`config.mk`:
```
export PLATFORM = asap7
export DESIGN_NAME = imem_loadable
export DESIGN_NICKNAME = d
export VERILOG_FILES = /design/src/rtl/imem_pkg.sv /design/src/rtl/imem_array.sv /design/src/rtl/imem_loadable.sv
export SDC_FILE = /design/constraint.sdc
export NUM_CORES = 2
export LEC_CHECK = 0
export BUFFER_PORTS_ARGS = -buffer_cell BUFx2_ASAP7_75t_R
export CELL_PAD_IN_SITES_DETAIL_PLACEMENT = 1
export CELL_PAD_IN_SITES_GLOBAL_PLACEMENT = 2
export CORE_ASPECT_RATIO = 2
export CORE_MARGIN = 1
export CORE_UTILIZATION = 35
export CORNER = WC
export CTS_BUF_LIST = BUFx8_ASAP7_75t_R
export CTS_CLUSTER_DIAMETER = 30
export DETAILED_ROUTE_END_ITERATION = 10
export GPL_TIMING_DRIVEN = 0
export PLACE_DENSITY_LB_ADDON = 0.1
export RECOVER_POWER = 100
export SYNTH_ARGS = -nofsm -noshare
export SYNTH_HDL_FRONTEND = slang
export SYNTH_SLANG_ARGS = --single-unit
```
`constraint.sdc`:
```
# times in ps, capacitances in fF
create_clock -name CLK -period 760 [get_ports CLK]
set_clock_uncertainty 15 [all_clocks]
set_input_delay 76 -clock CLK [delete_from_list [all_inputs] [get_ports CLK]]
set_output_delay 76 -clock CLK [all_outputs]
set_load 2 [all_outputs]
```
`src/rtl/imem_pkg.sv`:
```
// imem_pkg: shared types and default sizing for the loadable instruction memory.
//   imem_state_t  controller states (CLEAR, READY, LOAD)
//   *_DEF         default DATA_W / DEPTH / NUM_VEC for imem_loadable
package imem_pkg;

  typedef enum logic [1:0] {
    CLEAR,
    READY,
    LOAD
  } imem_state_t;

  localparam int unsigned DATA_W_DEF  = 8;
  localparam int unsigned DEPTH_DEF   = 256;
  localparam int unsigned NUM_VEC_DEF = 2;

endpackage

```
`src/rtl/imem_array.sv`:
```
// imem_array: WORD_W x DEPTH storage with one write port and one registered read port.
// Ports:
//   CLK    in   clock, rising edge
//   RST    in   synchronous active-low reset (clears the read register only)
//   we     in   write enable
//   waddr  in   write address (caller keeps it below DEPTH)
//   wdata  in   write word
//   re     in   read enable; rdata holds its value when low
//   raddr  in   read address; addresses >= DEPTH read as zero
//   rdata  out  registered read word
module imem_array #(
  parameter int unsigned WORD_W = 8,
  parameter int unsigned DEPTH  = 256,
  parameter int unsigned ADDR_W = 8
) (
  input  logic              CLK,
  input  logic              RST,
  input  logic              we,
  input  logic [ADDR_W-1:0] waddr,
  input  logic [WORD_W-1:0] wdata,
  input  logic              re,
  input  logic [ADDR_W-1:0] raddr,
  output logic [WORD_W-1:0] rdata
);

  localparam logic [ADDR_W:0] DEPTH_A = (ADDR_W+1)'(DEPTH);

  logic [WORD_W-1:0] mem [DEPTH];
  logic              raddr_ok;

  assign raddr_ok = {1'b0, raddr} < DEPTH_A;

  always_ff @(posedge CLK) begin
    if (we) begin
      mem[waddr] <= wdata;
    end
  end

  always_ff @(posedge CLK) begin
    if (!RST) begin
      rdata <= '0;
    end else if (re) begin
      rdata <= raddr_ok ? mem[raddr] : '0;
    end
  end

endmodule

```
`src/rtl/imem_loadable.sv`:
```
// imem_loadable: parametrised instruction memory with handshaked load port,
// post-reset sequential clear, registered fetch port and NUM_VEC vector shadows.
// Optional feature macro: IMEM_LOADABLE_PARITY_EN (per-word even parity + parity_err).
// Ports:
//   CLK, RST               clock (rising edge), synchronous active-low reset
//   fetch_req, fetch_addr  fetch request/address, sampled every cycle in READY
//   fetch_valid, fetch_data registered fetch result, one cycle after request
//   load_en                request LOAD mode
//   load_valid, load_ready load beat handshake
//   load_addr, load_data   load beat address/word
//   busy                   clear sequence in progress
//   vec_out                words 0..NUM_VEC-1; word k at [k*DATA_W +: DATA_W]
//   parity_err             (macro only) fetched word failed its parity check
module imem_loadable
  import imem_pkg::*;
#(
  parameter int unsigned DATA_W  = DATA_W_DEF,
  parameter int unsigned DEPTH   = DEPTH_DEF,
  parameter int unsigned NUM_VEC = NUM_VEC_DEF,
  parameter int unsigned ADDR_W  = (DEPTH > 1) ? $clog2(DEPTH) : 1
) (
  input  logic                      CLK,
  input  logic                      RST,
  input  logic                      fetch_req,
  input  logic [ADDR_W-1:0]         fetch_addr,
  output logic                      fetch_valid,
  output logic [DATA_W-1:0]         fetch_data,
  input  logic                      load_en,
  input  logic                      load_valid,
  output logic                      load_ready,
  input  logic [ADDR_W-1:0]         load_addr,
  input  logic [DATA_W-1:0]         load_data,
  output logic                      busy,
  output logic [NUM_VEC*DATA_W-1:0] vec_out
`ifdef IMEM_LOADABLE_PARITY_EN
  ,
  output logic                      parity_err
`endif
);

`ifdef IMEM_LOADABLE_PARITY_EN
  localparam int unsigned WORD_W = DATA_W + 1;
`else
  localparam int unsigned WORD_W = DATA_W;
`endif

  localparam logic [ADDR_W:0]   DEPTH_A = (ADDR_W+1)'(DEPTH);
  localparam logic [ADDR_W-1:0] LAST    = ADDR_W'(DEPTH - 1);

  imem_state_t       state;
  logic [ADDR_W-1:0] clr_ptr;

  logic              mem_we;
  logic [ADDR_W-1:0] mem_waddr;
  logic [DATA_W-1:0] mem_wdata;
  logic [WORD_W-1:0] word_wdata;
  logic [WORD_W-1:0] rd_word;
  logic              rd_en;
  logic              load_addr_ok;

  assign load_addr_ok = {1'b0, load_addr} < DEPTH_A;
  assign rd_en        = (state == READY) && fetch_req;

  // Single write mux: clear pointer in CLEAR, accepted in-range beat in LOAD.
  // Gated by RST so a beat in the reset cycle cannot land.
  always_comb begin
    mem_we    = 1'b0;
    mem_waddr = clr_ptr;
    mem_wdata = '0;
    if (RST) begin
      case (state)
        CLEAR: mem_we = 1'b1;
        LOAD: begin
          if (load_valid && load_ready && load_addr_ok) begin
            mem_we    = 1'b1;
            mem_waddr = load_addr;
            mem_wdata = load_data;
          end
        end
        default: ;
      endcase
    end
  end

`ifdef IMEM_LOADABLE_PARITY_EN
  // Even parity: stored bit makes the total count of ones even.
  assign word_wdata = {^mem_wdata, mem_wdata};
  assign parity_err = fetch_valid && (^rd_word);
`else
  assign word_wdata = mem_wdata;
`endif

  assign fetch_data = rd_word[DATA_W-1:0];

  imem_array #(
    .WORD_W (WORD_W),
    .DEPTH  (DEPTH),
    .ADDR_W (ADDR_W)
  ) u_array (
    .CLK   (CLK),
    .RST   (RST),
    .we    (mem_we),
    .waddr (mem_waddr),
    .wdata (word_wdata),
    .re    (rd_en),
    .raddr (fetch_addr),
    .rdata (rd_word)
  );

  always_ff @(posedge CLK) begin
    if (!RST) begin
      state       <= CLEAR;
      clr_ptr     <= '0;
      fetch_valid <= 1'b0;
      load_ready  <= 1'b0;
      busy        <= 1'b1;
      vec_out     <= '0;
    end else begin
      case (state)
        CLEAR: begin
          fetch_valid <= 1'b0;
          load_ready  <= 1'b0;
          if (clr_ptr == LAST) begin
            state <= READY;
            busy  <= 1'b0;
          end else begin
            clr_ptr <= clr_ptr + 1'b1;
          end
        end
        READY: begin
          fetch_valid <= fetch_req;
          load_ready  <= 1'b0;
          if (load_en) begin
            state <= LOAD;
          end
        end
        LOAD: begin
          fetch_valid <= 1'b0;
          if (!load_en) begin
            state      <= READY;
            load_ready <= 1'b0;
          end else begin
            load_ready <= 1'b1;
          end
        end
        default: state <= CLEAR;
      endcase
      // Vector shadows track every memory write to their address.
      for (int unsigned k = 0; k < NUM_VEC; k++) begin
        if (mem_we && ({1'b0, mem_waddr} == (ADDR_W+1)'(k))) begin
          vec_out[k*DATA_W +: DATA_W] <= mem_wdata;
        end
      end
    end
  end

endmodule

```
`asap7_excerpts/config.mk`:
```
# From asap7/config.mk (excerpt)
# A value set with ?= is a default, which the design's own settings replace.
export DONT_USE_CELLS          = *x1p*_ASAP7* *xp*_ASAP7*
export DONT_USE_CELLS          += SDF* ICG*
export MIN_ROUTING_LAYER       ?= M2
export MIN_CLK_ROUTING_LAYER   ?= M4
export MAX_ROUTING_LAYER       ?= M7
```
`asap7_excerpts/tech.lef`:
```
# From asap7/lef/asap7_tech_1x_201209.lef (excerpt)
LAYER M1
  TYPE ROUTING ;
  DIRECTION VERTICAL ;
  PITCH 0.036 ;
  WIDTH 0.018 ;
END M1
LAYER M2
  TYPE ROUTING ;
  DIRECTION HORIZONTAL ;
  WIDTH 0.018 ;
  PITCH 0.045 0.036 ;
END M2
LAYER M3
  TYPE ROUTING ;
  DIRECTION VERTICAL ;
  PITCH 0.036 ;
  WIDTH 0.018 ;
END M3
LAYER M4
  TYPE ROUTING ;
  DIRECTION HORIZONTAL ;
  PITCH 0.048 ;
  WIDTH 0.024 ;
END M4
LAYER M5
  TYPE ROUTING ;
  DIRECTION VERTICAL ;
  PITCH 0.048 ;
  WIDTH 0.024 ;
END M5
LAYER M6
  TYPE ROUTING ;
  DIRECTION HORIZONTAL ;
  PITCH 0.064 ;
  WIDTH 0.032 ;
END M6
LAYER M7
  TYPE ROUTING ;
  DIRECTION VERTICAL ;
  PITCH 0.064 ;
  WIDTH 0.032 ;
  TYPE ROUTING ;
  DIRECTION VERTICAL ;
END M7
# From asap7/lef/asap7sc7p5t_28_R_1x_220121a.lef (excerpt)
SITE asap7sc7p5t
  CLASS CORE ;
  SIZE 0.054 BY 0.270 ;
END asap7sc7p5t
```
`asap7_excerpts/setRC.tcl`:
```
# From asap7/setRC.tcl (excerpt)
# kohm/um and fF/um, for estimates until the routed wires are extracted.
set_layer_rc -layer M2 -resistance 4.62311E-02 -capacitance 1.84542E-01
set_layer_rc -layer M3 -resistance 3.63251E-02 -capacitance 1.53955E-01
set_layer_rc -layer M4 -resistance 2.03083E-02 -capacitance 1.89434E-01
set_layer_rc -layer M5 -resistance 1.93005E-02 -capacitance 1.71593E-01
set_layer_rc -layer M6 -resistance 1.18619E-02 -capacitance 1.76146E-01
set_layer_rc -layer M7 -resistance 1.25311E-02 -capacitance 1.47030E-01
set_wire_rc -signal -resistance 3.23151E-02 -capacitance 1.73323E-01
set_wire_rc -clock -resistance 5.13971E-02 -capacitance 1.44549E-01
```
`asap7_excerpts/cells.lib`:
```
/* Excerpt of the cell library that the flow read, with its values unchanged. Cells: for some kinds
   of gate, the type with the most total area after synthesis. It also covers part of the worst
   setup path after synthesis. Some of that path's arcs have their delay table, in full. Units and
   nominal conditions, the same in each file, are given once. Other cells, attributes and tables are
   omitted. */
/* asap7/lib/NLDM/asap7sc7p5t_AO_RVT_SS_nldm_211120.lib.gz */
library (asap7sc7p5t_AO_RVT_SS_nldm_211120) {
  delay_model : table_lookup;
  capacitive_load_unit (1,ff);
  leakage_power_unit : "1pW";
  time_unit : "1ps";
  voltage_unit : "1V";
  nom_temperature : 100;
  nom_voltage : 0.63;
  operating_conditions (PVT_0P63V_100C) {
    process : 1;
    temperature : 100;
    voltage : 0.63;
  }
  cell (AO21x1_ASAP7_75t_R) {
    area : 0.08748;
    leakage_power () {
      value : 1595.57;
    }
    pin (Y) {
      direction : output;
      function : "(A1 * A2) + (B)";
    }
    pin (A1) {
      direction : input;
      capacitance : 0.514506;
      rise_capacitance : 0.514506;
      fall_capacitance : 0.50706;
    }
    pin (A2) {
      direction : input;
      capacitance : 0.528252;
      rise_capacitance : 0.528014;
      fall_capacitance : 0.528252;
    }
    pin (B) {
      direction : input;
      capacitance : 0.529141;
      rise_capacitance : 0.525341;
      fall_capacitance : 0.529141;
    }
  }
}
/* asap7/lib/NLDM/asap7sc7p5t_INVBUF_RVT_SS_nldm_220122.lib.gz */
library (asap7sc7p5t_INVBUF_RVT_SS_nldm_211120) {
  lu_table_template (delay_template_7x7_x1) {
    variable_1 : input_net_transition;
    variable_2 : total_output_net_capacitance;
  }
  cell (INVx3_ASAP7_75t_R) {
    area : 0.0729;
    pin (Y) {
      direction : output;
      function : "!A";
      timing () {
        related_pin : "A";
        timing_sense : negative_unate;
        timing_type : combinational;
        cell_rise (delay_template_7x7_x1) {
          index_1 ("5, 10, 20, 40, 80, 160, 320");
          index_2 ("1.44, 2.88, 5.76, 11.52, 23.04, 46.08, 92.16");
          values ( \
            "7.89883, 11.0951, 17.2875, 29.6614, 54.2702, 103.538, 201.881", \
            "9.6285, 12.7958, 19.0848, 31.4124, 56.0521, 105.197, 203.59", \
            "12.6526, 16.4988, 22.6516, 35.0887, 59.7013, 108.839, 207.188", \
            "16.6741, 22.0196, 30.0672, 42.6919, 67.225, 116.441, 214.339", \
            "21.7425, 29.1648, 40.5314, 56.9898, 82.3563, 130.745, 229.26", \
            "28.1855, 38.4913, 54.226, 77.2966, 110.864, 160.448, 259.1", \
            "36.462, 50.1739, 71.7124, 103.946, 150.707, 218.588, 320.473" \
          );
        }
      }
    }
    pin (A) {
      direction : input;
      capacitance : 1.64217;
      rise_capacitance : 1.64217;
      fall_capacitance : 1.6398;
    }
  }
}
/* asap7/lib/NLDM/asap7sc7p5t_OA_RVT_SS_nldm_211120.lib.gz */
library (asap7sc7p5t_OA_RVT_SS_nldm_211120) {
  lu_table_template (delay_template_7x7_x1) {
    variable_1 : input_net_transition;
    variable_2 : total_output_net_capacitance;
  }
  cell (OAI21x1_ASAP7_75t_R) {
    area : 0.11664;
    pin (Y) {
      direction : output;
      function : "(!A1 * !A2) + (!B)";
      timing () {
        related_pin : "A2";
        timing_sense : negative_unate;
        timing_type : combinational;
        cell_fall (delay_template_7x7_x1) {
          index_1 ("5, 10, 20, 40, 80, 160, 320");
          index_2 ("0.72, 1.44, 2.88, 5.76, 11.52, 23.04, 46.08");
          values ( \
            "10.9472, 14.1369, 20.4552, 33.0275, 58.1278, 108.28, 208.552", \
            "12.3579, 15.5577, 21.8697, 34.47, 59.5622, 109.704, 209.95", \
            "14.9205, 18.25, 24.5321, 37.1609, 62.2959, 112.46, 212.663", \
            "18.8855, 22.7291, 29.7873, 42.5537, 67.5374, 117.713, 217.985", \
            "24.6344, 29.6402, 38.1555, 52.697, 78.3975, 128.618, 228.891", \
            "32.2809, 39.1273, 50.472, 68.7485, 98.4103, 150.549, 250.888", \
            "42.4295, 51.7722, 67.3985, 91.4847, 128.525, 189.659, 293.727" \
          );
        }
      }
    }
    pin (A1) {
      direction : input;
      capacitance : 1.02824;
      rise_capacitance : 1.02824;
      fall_capacitance : 1.01848;
    }
    pin (A2) {
      direction : input;
      capacitance : 0.874367;
      rise_capacitance : 0.874367;
      fall_capacitance : 0.872499;
    }
    pin (B) {
      direction : input;
      capacitance : 1.16756;
      rise_capacitance : 1.16664;
      fall_capacitance : 1.16756;
    }
  }
}
/* asap7/lib/NLDM/asap7sc7p5t_SEQ_RVT_SS_nldm_220123.lib */
library (asap7sc7p5t_SEQ_RVT_SS_nldm_220123) {
  cell (DFFHQNx1_ASAP7_75t_R) {
    area : 0.2916;
    leakage_power () {
      value : 3148.24;
    }
    pin (QN) {
      direction : output;
      function : "IQN";
    }
    pin (CLK) {
      direction : input;
      capacitance : 0.446638;
      rise_capacitance : 0.446567;
      fall_capacitance : 0.446638;
    }
    pin (D) {
      direction : input;
      capacitance : 0.524726;
      rise_capacitance : 0.524726;
      fall_capacitance : 0.518657;
    }
    ff (IQN,IQNN) {
      clocked_on : "CLK";
      next_state : "!D";
    }
  }
}
/* asap7/lib/NLDM/asap7sc7p5t_SIMPLE_RVT_SS_nldm_211120.lib.gz */
library (asap7sc7p5t_SIMPLE_RVT_SS_nldm_211120) {
  cell (NOR2x1_ASAP7_75t_R) {
    area : 0.08748;
    leakage_power () {
      value : 1352.53;
    }
    pin (Y) {
      direction : output;
      function : "(!A * !B)";
    }
    pin (A) {
      direction : input;
      capacitance : 0.940205;
      rise_capacitance : 0.913092;
      fall_capacitance : 0.940205;
    }
    pin (B) {
      direction : input;
      capacitance : 0.955654;
      rise_capacitance : 0.955654;
      fall_capacitance : 0.953931;
    }
  }
}
```
======== Word-level counts from Yosys, hierarchy flattened ========
Memory sizes are Yosys's and may differ from the RTL's. A register that Yosys moved wholly into a read port is not among the register bits.
Cells that the tools add are included.
storage, ports and cells
  input bits .............................. 29
  register bits after elaboration ......... 29
  RAM bits ................................ 2,048
  word-level logic and storage cells ...... 49
  memories kept ........................... 1
operators by class
  $add $sub $neg .......................... 1
  reduce and logical (&&, ||, !) cells .... 14
  mux-type cells .......................... 18
  eq/ne operators ......................... 7
  bitwise logic cells ..................... 1
memories
  name         words  bits a word  rd ports  clocked after memory_dff  write ports  line              text
  u_array.mem  256    8            1         1                         1            imem_array.sv:28  logic [WORD_W-1:0] mem [DEPTH];
operator list
  operator               count
  $mux W8                6
  $add A8 B1 Y8 const B  1
  $eq A8 B1 Y1 const B   1
  $eq A8 B8 Y1 const B   1
  $logic_not A8 Y1       1
  $mux W2                3
  $ne A2 B2 Y1 const B   3
  $pmux W1 S2            3
  $pmux W2 S3            1
  $mux W1                5
  $logic_and A1 B1 Y1    4
  $reduce_and A2 Y1      2
  $reduce_bool A2 Y1     2
  $reduce_or A2 Y1       2
  $reduce_and A3 Y1      1
  $eq A2 B1 Y1 const B   1
  $eq A2 B2 Y1 const B   1
  $logic_not A2 Y1       1
  $logic_not A1 Y1       1
  $not A1 Y1             1

======== Logic depth before layout (Yosys ltp) ========
  depth after elaboration ................. 6
  depth in mapped cells ................... 12
  mapped depth without buffers ............ 8

======== By module ========
A second synthesis with hierarchy kept.
second synthesis, totals
  cell total of the unflattened synthesis .. 10,974
  area, all modules ....................... 1,406.168 um^2
modules (own cells, without submodules)
  module         area an instance (um^2)  sequential area each (um^2)  instances  cells each
  imem_array     1,382.199                599.530                      1          10,781
  imem_loadable  23.970                   8.456                        1          193

======== Worst setup path before layout ========
No wires, ideal clock.
  kind .................................... register to register
  from .................................... register load_ready
  to ...................................... register vec_out[10]
  cell stages (with the launch flop) ...... 12
  required time ........................... 716.7 ps
  path buffers ............................ 3
  arrival time ............................ 541.7 ps
  period minus slack after synthesis ...... 585.0 ps
  setup time .............................. 28.3 ps
  slack ................................... 175.0 ps
  cells stage by stage .................... DFFHQNx1 INVx3 AND5x2 BUFx4f OAI21x1 NAND2x2 NOR2x2 BUFx3 AND2x4 BUFx3 NOR2x1 OA21x2
on the way
  longest elaborated chain between the ends .. 6
  elaborated cells on any way between the ends .. 12
RTL lines
  element                        line                  text
  start, declared                imem_loadable.sv:30   output logic load_ready,
  start signal, assigned         imem_loadable.sv:115  load_ready <= 1'b0;
  start signal, assigned         imem_loadable.sv:122  load_ready <= 1'b0;
  start signal, assigned         imem_loadable.sv:132  load_ready <= 1'b0;
  $logic_and A1 B1 Y1 (*)        imem_loadable.sv:74   if (load_valid && load_ready && load_addr_ok) begin
  $mux W8                        imem_loadable.sv:74
  $mux W8                        imem_loadable.sv:71   case (state)
  $mux W8                        imem_loadable.sv:70   if (RST) begin
  $eq A8 B1 Y1                   imem_loadable.sv:150  if (mem_we && ({1'b0, mem_waddr} == (ADDR_W+1)'(k))) begin
  $logic_and A1 B1 Y1            imem_loadable.sv:150
  end signal, assigned by index  imem_loadable.sv:151  vec_out[k*DATA_W +: DATA_W] <= mem_wdata;
  end, declared                  imem_loadable.sv:34   output logic [NUM_VEC*DATA_W-1:0] vec_out
Every way passes the cells marked *; elsewhere a longest branch is shown, timed or not.
A chain may end at the register's enable or synchronous reset.

======== Use of the excerpt's cells after synthesis ========
instances and area
  cell type         count   total area (um^2)
  DFFHQNx1          2,085   607.986
  AO21x1            2,324   203.304
  NOR2x1            2,062   180.384
  OAI21x1           182     21.228
  INVx3             1       0.073
  other types (35)  4,074   402.437
  total             10,728  1,415.412

======== Slew, load and delay along the worst setup path after synthesis ========
No wires, ideal clock.
launch
  kind .................................... register to register
  clock arrival at the launching flip-flop .. 0.0 ps
arc by arc
  cell type  arc        transitions   slew at the input (ps)  output load (fF)  arc delay (ps)
  DFFHQNx1   CLK to QN  rise to fall  0.0                     4.68              100.4
  INVx3      A to Y     fall to rise  71.7                    3.40              29.6
  AND5x2     B to Y     rise to rise  35.7                    2.83              64.0
  BUFx4f     A to Y     rise to rise  35.5                    7.25              41.7
  OAI21x1    A2 to Y    rise to fall  31.9                    3.82              31.8
  NAND2x2    B to Y     fall to rise  45.3                    7.71              47.6
  NOR2x2     B to Y     rise to fall  68.6                    4.91              40.0
  BUFx3      A to Y     fall to fall  43.2                    5.91              47.2
  AND2x4     A to Y     fall to fall  27.4                    6.31              41.9
  BUFx3      A to Y     fall to fall  23.4                    9.54              46.9
  NOR2x1     B to Y     fall to rise  38.5                    0.54              18.7
  OA21x2     A2 to Y    rise to rise  23.6                    0.52              31.9
at the end point
  arrival time ............................ 541.7 ps
  required time ........................... 716.7 ps
  slack ................................... 175.0 ps

==> impl_metrics.yaml <==
critical_path:
  worst_ep_arrival_time_ps: 1011
  slowest_stage: "BUFx2"
  crit_fanout: 10
  cp_cell_sequence: "BUFx2 > BUFx6f > BUFx3 > BUFx3 > BUFx2 > AND2x2 > AO21x1 > AOI211x1 > OA221x2 > AOI21x1 > AOI221x1 > OA21x2 > OR3x1"
  path_buf_inv: 5
  critical-path-max-stage-delay_ps: 145
  end_kind: "flop"
  crit_type: "in2reg"
  cp_top_family: "buffers and inverters"
  cp.required_ps: 941
  start_kind: "input pin"
  r2r_cells: 11
  cp_num_cells: 13
final_layout:
  layout-drive-gt1-share_pct: 27.5
  fillCellCount: 23100
  n_antenna_cell: 0
  areaGrowthSynthToFinish_pct: 6.24
  fin_util_pct: 37.3
  final_nets: 11200
  design_area_um2: 1500
detailed_routing:
  viasPerCell: 10.3
  first_iter_violations: 2770
  wl_um: 90600
  vias: 125000
  ant_nets: 0
  drc: 0
  drtPass1Iterations: 8
  avgRoutedWirePerCell_um: 7.46
cts:
  clkTransAtPathRegs_ps: 26
  cts_buffers: 241
  clockBufferDepth: 4
  tritoncts: "done"
  cts_sinks: 2085
  root_buffer: "BUFx8"
  ctsHtreeMaxLevel: 4
  clk_latency_ps: 219
placed_design:
  gp_congestion: 0.725
  dp_hpwl_um: 64000
  dpl_cell_area_um2: 1440
  post-place-ws_ps: -349
  port_buffers: 52
worst_hold_path:
  whs_path_depth: 6
  hp-class: "in2reg"
global_routing:
  grt_start_max_net_pins: 16
  grt_pass1_wl_um: 108000
  gr-usage-all-layers_pct: 24.1
  grt_pass1_vias: 97300
  gr-total-overflow: 0
sta:
  tightest_slew_ps: 368
  max_freq_ghz: 1.20
  finalSetupViolCount: 8
  slew_violations: 33
  period_share_pct: 109
  finalHoldViolations: 0
  slew_headroom_pct: -14.9
  grt_setup_unrepaired: "no"
  final.setup.worst_slack_ps: -70.0
  min_period_ps: 830
floorplan:
  core_area_um2: 4030
  num_rows: 332
  dieArea_um2: 4320
  initial_utilization_pct: 35.1
  io-pin-count: 56
  die_height_um: 91.9
  chipWidth_um: 47.0
yosys:
  syn-cell-area_um2: 1420
  yosys-top-cells-area: "DFFHQNx1 43%, AO21x1 14%, NOR2x1 13%, OA211x2 4.6%, NAND2x1 3.5%"
  yosys_warnings: 1
  avgSynthCellArea_um2: 0.132
  synth.distinct_cells: 40
  synth.net_count: 10800
  postSynthCellCount: 10700
  synth.ff_latch_count: 2085
  synth_top_area_share_pct: 43.0
  yosysSeqAreaShare_pct: 43.0
  yosysTopAreaCell: "DFFHQNx1"
outcome:
  violations: "slew limit, setup timing"
  status: "finished with violations"
power_and_ir_drop:
  vdd_drop_max_mv: 1.16
  power_mw: 5.31
  power_density_nw_per_um2: 3530
  p_leak_nw: 19500
job:
  drv_cap: 0
==> Yosys cell counts, drive strengths merged <==
library cell     n
INV            389
AO221           62
AND5             1
OA21            46
AOI21            5
NOR2          2079
OAI22            2
AOI211         196
XOR2             1
NAND2          577
OA211          563
AND2           517
AND4             4
OA221           32
AO33            56
OR5              7
DFFHQN        2085
AO32            18
AO211            1
OR4             99
OR2            390
AND3            59
AOI22            2
AO22             7
OA33            53
OAI21          182
AOI221           1
XNOR2            2
AO21          2324
AO222            5
OR3             32
BUF            931
==> per-stage QoR <==
step | hold WS [ps] | TNS [ps] | cells
2_1_floorplan | 64.9 | 0 | 10700
3_3_place_gp | 78.4 | -10882 | 11600
3_5_place_dp | 78.7 | -13177 | 11600
4_1_cts | 1.03 | -15.4 | 12100
5_1_grt | 19.6 | 0 | 12200
6_report | 38.4 | -365 | 12200
==> kinds of logic (layout without fill, tap and decap cells) <==
family                    count (synthesis)  count (layout)  share of synthesized area [%]
AOI/OAI and AO/OA                      3555            3555                           25.9
xor gates and xnor gates                  3               3                         0.0340
buffers and inverters                  1320            1915                           6.61
DFF                                    2085            2085                           43.0
and+or+nand+nor                        3765            3765                           24.5
==> where the power goes <==
part / switching [mW] / internal, mW
Clock: 1.01 / 1.11
Sequential: 0.0150 / 2.59
Combinational: 0.414 / 0.167
==> final timing paths <==
check	startpoint	to	slack (ps)
worst min register to register	busy$_SDFFE_PN1P_	busy$_SDFFE_PN1P_	79
worst min-delay path	fetch_addr[7]	u_array.rdata[4]$_SDFFE_PN0P_	38
worst max-delay path	fetch_addr[0]	u_array.rdata[2]$_SDFFE_PN0P_	-70
worst max register to register	load_ready$_SDFFE_PN0P_	u_array.mem[214][5]$_DFFE_PP_	7
==> area by class of cell <==
type	count	area [µm²]	share of cell area, %
Multi-Input combinational cell	7323	706	47.0
Sequential cell	2085	608	40.4
Buffer	931	74.3	4.94
Clock buffer	312	54.6	3.63
Tap cell	831	24.2	1.61
Inverter	389	17.1	1.14
Timing Repair Buffer	160	13.4	0.890
Clock inverter	123	5.83	0.388
==> registers in the layout, indices dropped and copies added, names as in the netlist <==
signal         count
u_array.mem     2048
vec_out           16
fetch_valid        1
load_ready         1
state              2
busy               1
clr_ptr            8
u_array.rdata      8
==> cells in the final DEF, fill, tap and decap left out, drive strengths merged, types with 18 or more instances in the layout <==
master and n:
AO221 62, OA33 53, AND3 59, OR4 99, BUF 1403, OR2 390
AO21 2324, OA221 32, AO32 18, NOR2 2079, AO33 56, AND2 517
NAND2 577, INV 512, OA211 563, OR3 32, AOI211 196, DFFHQN 2085
OA21 46, OAI21 182
==> worst reg2reg max path, stage by stage, from the launching register on <==
cell and delay (ps):
DFFHQNx1 114, INVx3 28, AND5x2 65, BUFx4f 44, OA21x2 52, AND2x2 76
AND2x2 101, BUFx4f 63, AND2x2 65, BUFx3 61, NOR2x1 23, AO21x1 35
==> what timing repair did <==
action / CTS / global route
gates resized for setup: 41 / 9
pin swaps: 20 / 7
setup endpoints to repair: 1030 / 148
cloned: 0 / 0
hold endpoints to repair: 124 / 0
hold buffers: 44 / 0
setup buffers: 44 / 14
==> routing by layer <==
| layer | global-route usage, % | share of wire, % | wire (µm) | vias up |
|---|---|---|---|---|
| M7 | 0.0795 | 0.041 | 37 | - |
| M6 | 0 | 0.050 | 45 | 12 |
| M5 | 19.4 | 13 | 12200 | 56 |
| M4 | 9.64 | 12 | 10600 | 2761 |
| M3 | 50.5 | 48 | 43900 | 11500 |
| M2 | 38.8 | 26 | 24000 | 73500 |
| M1 | - | - | - | 37100 |
Power figures use the tool's default switching activity.
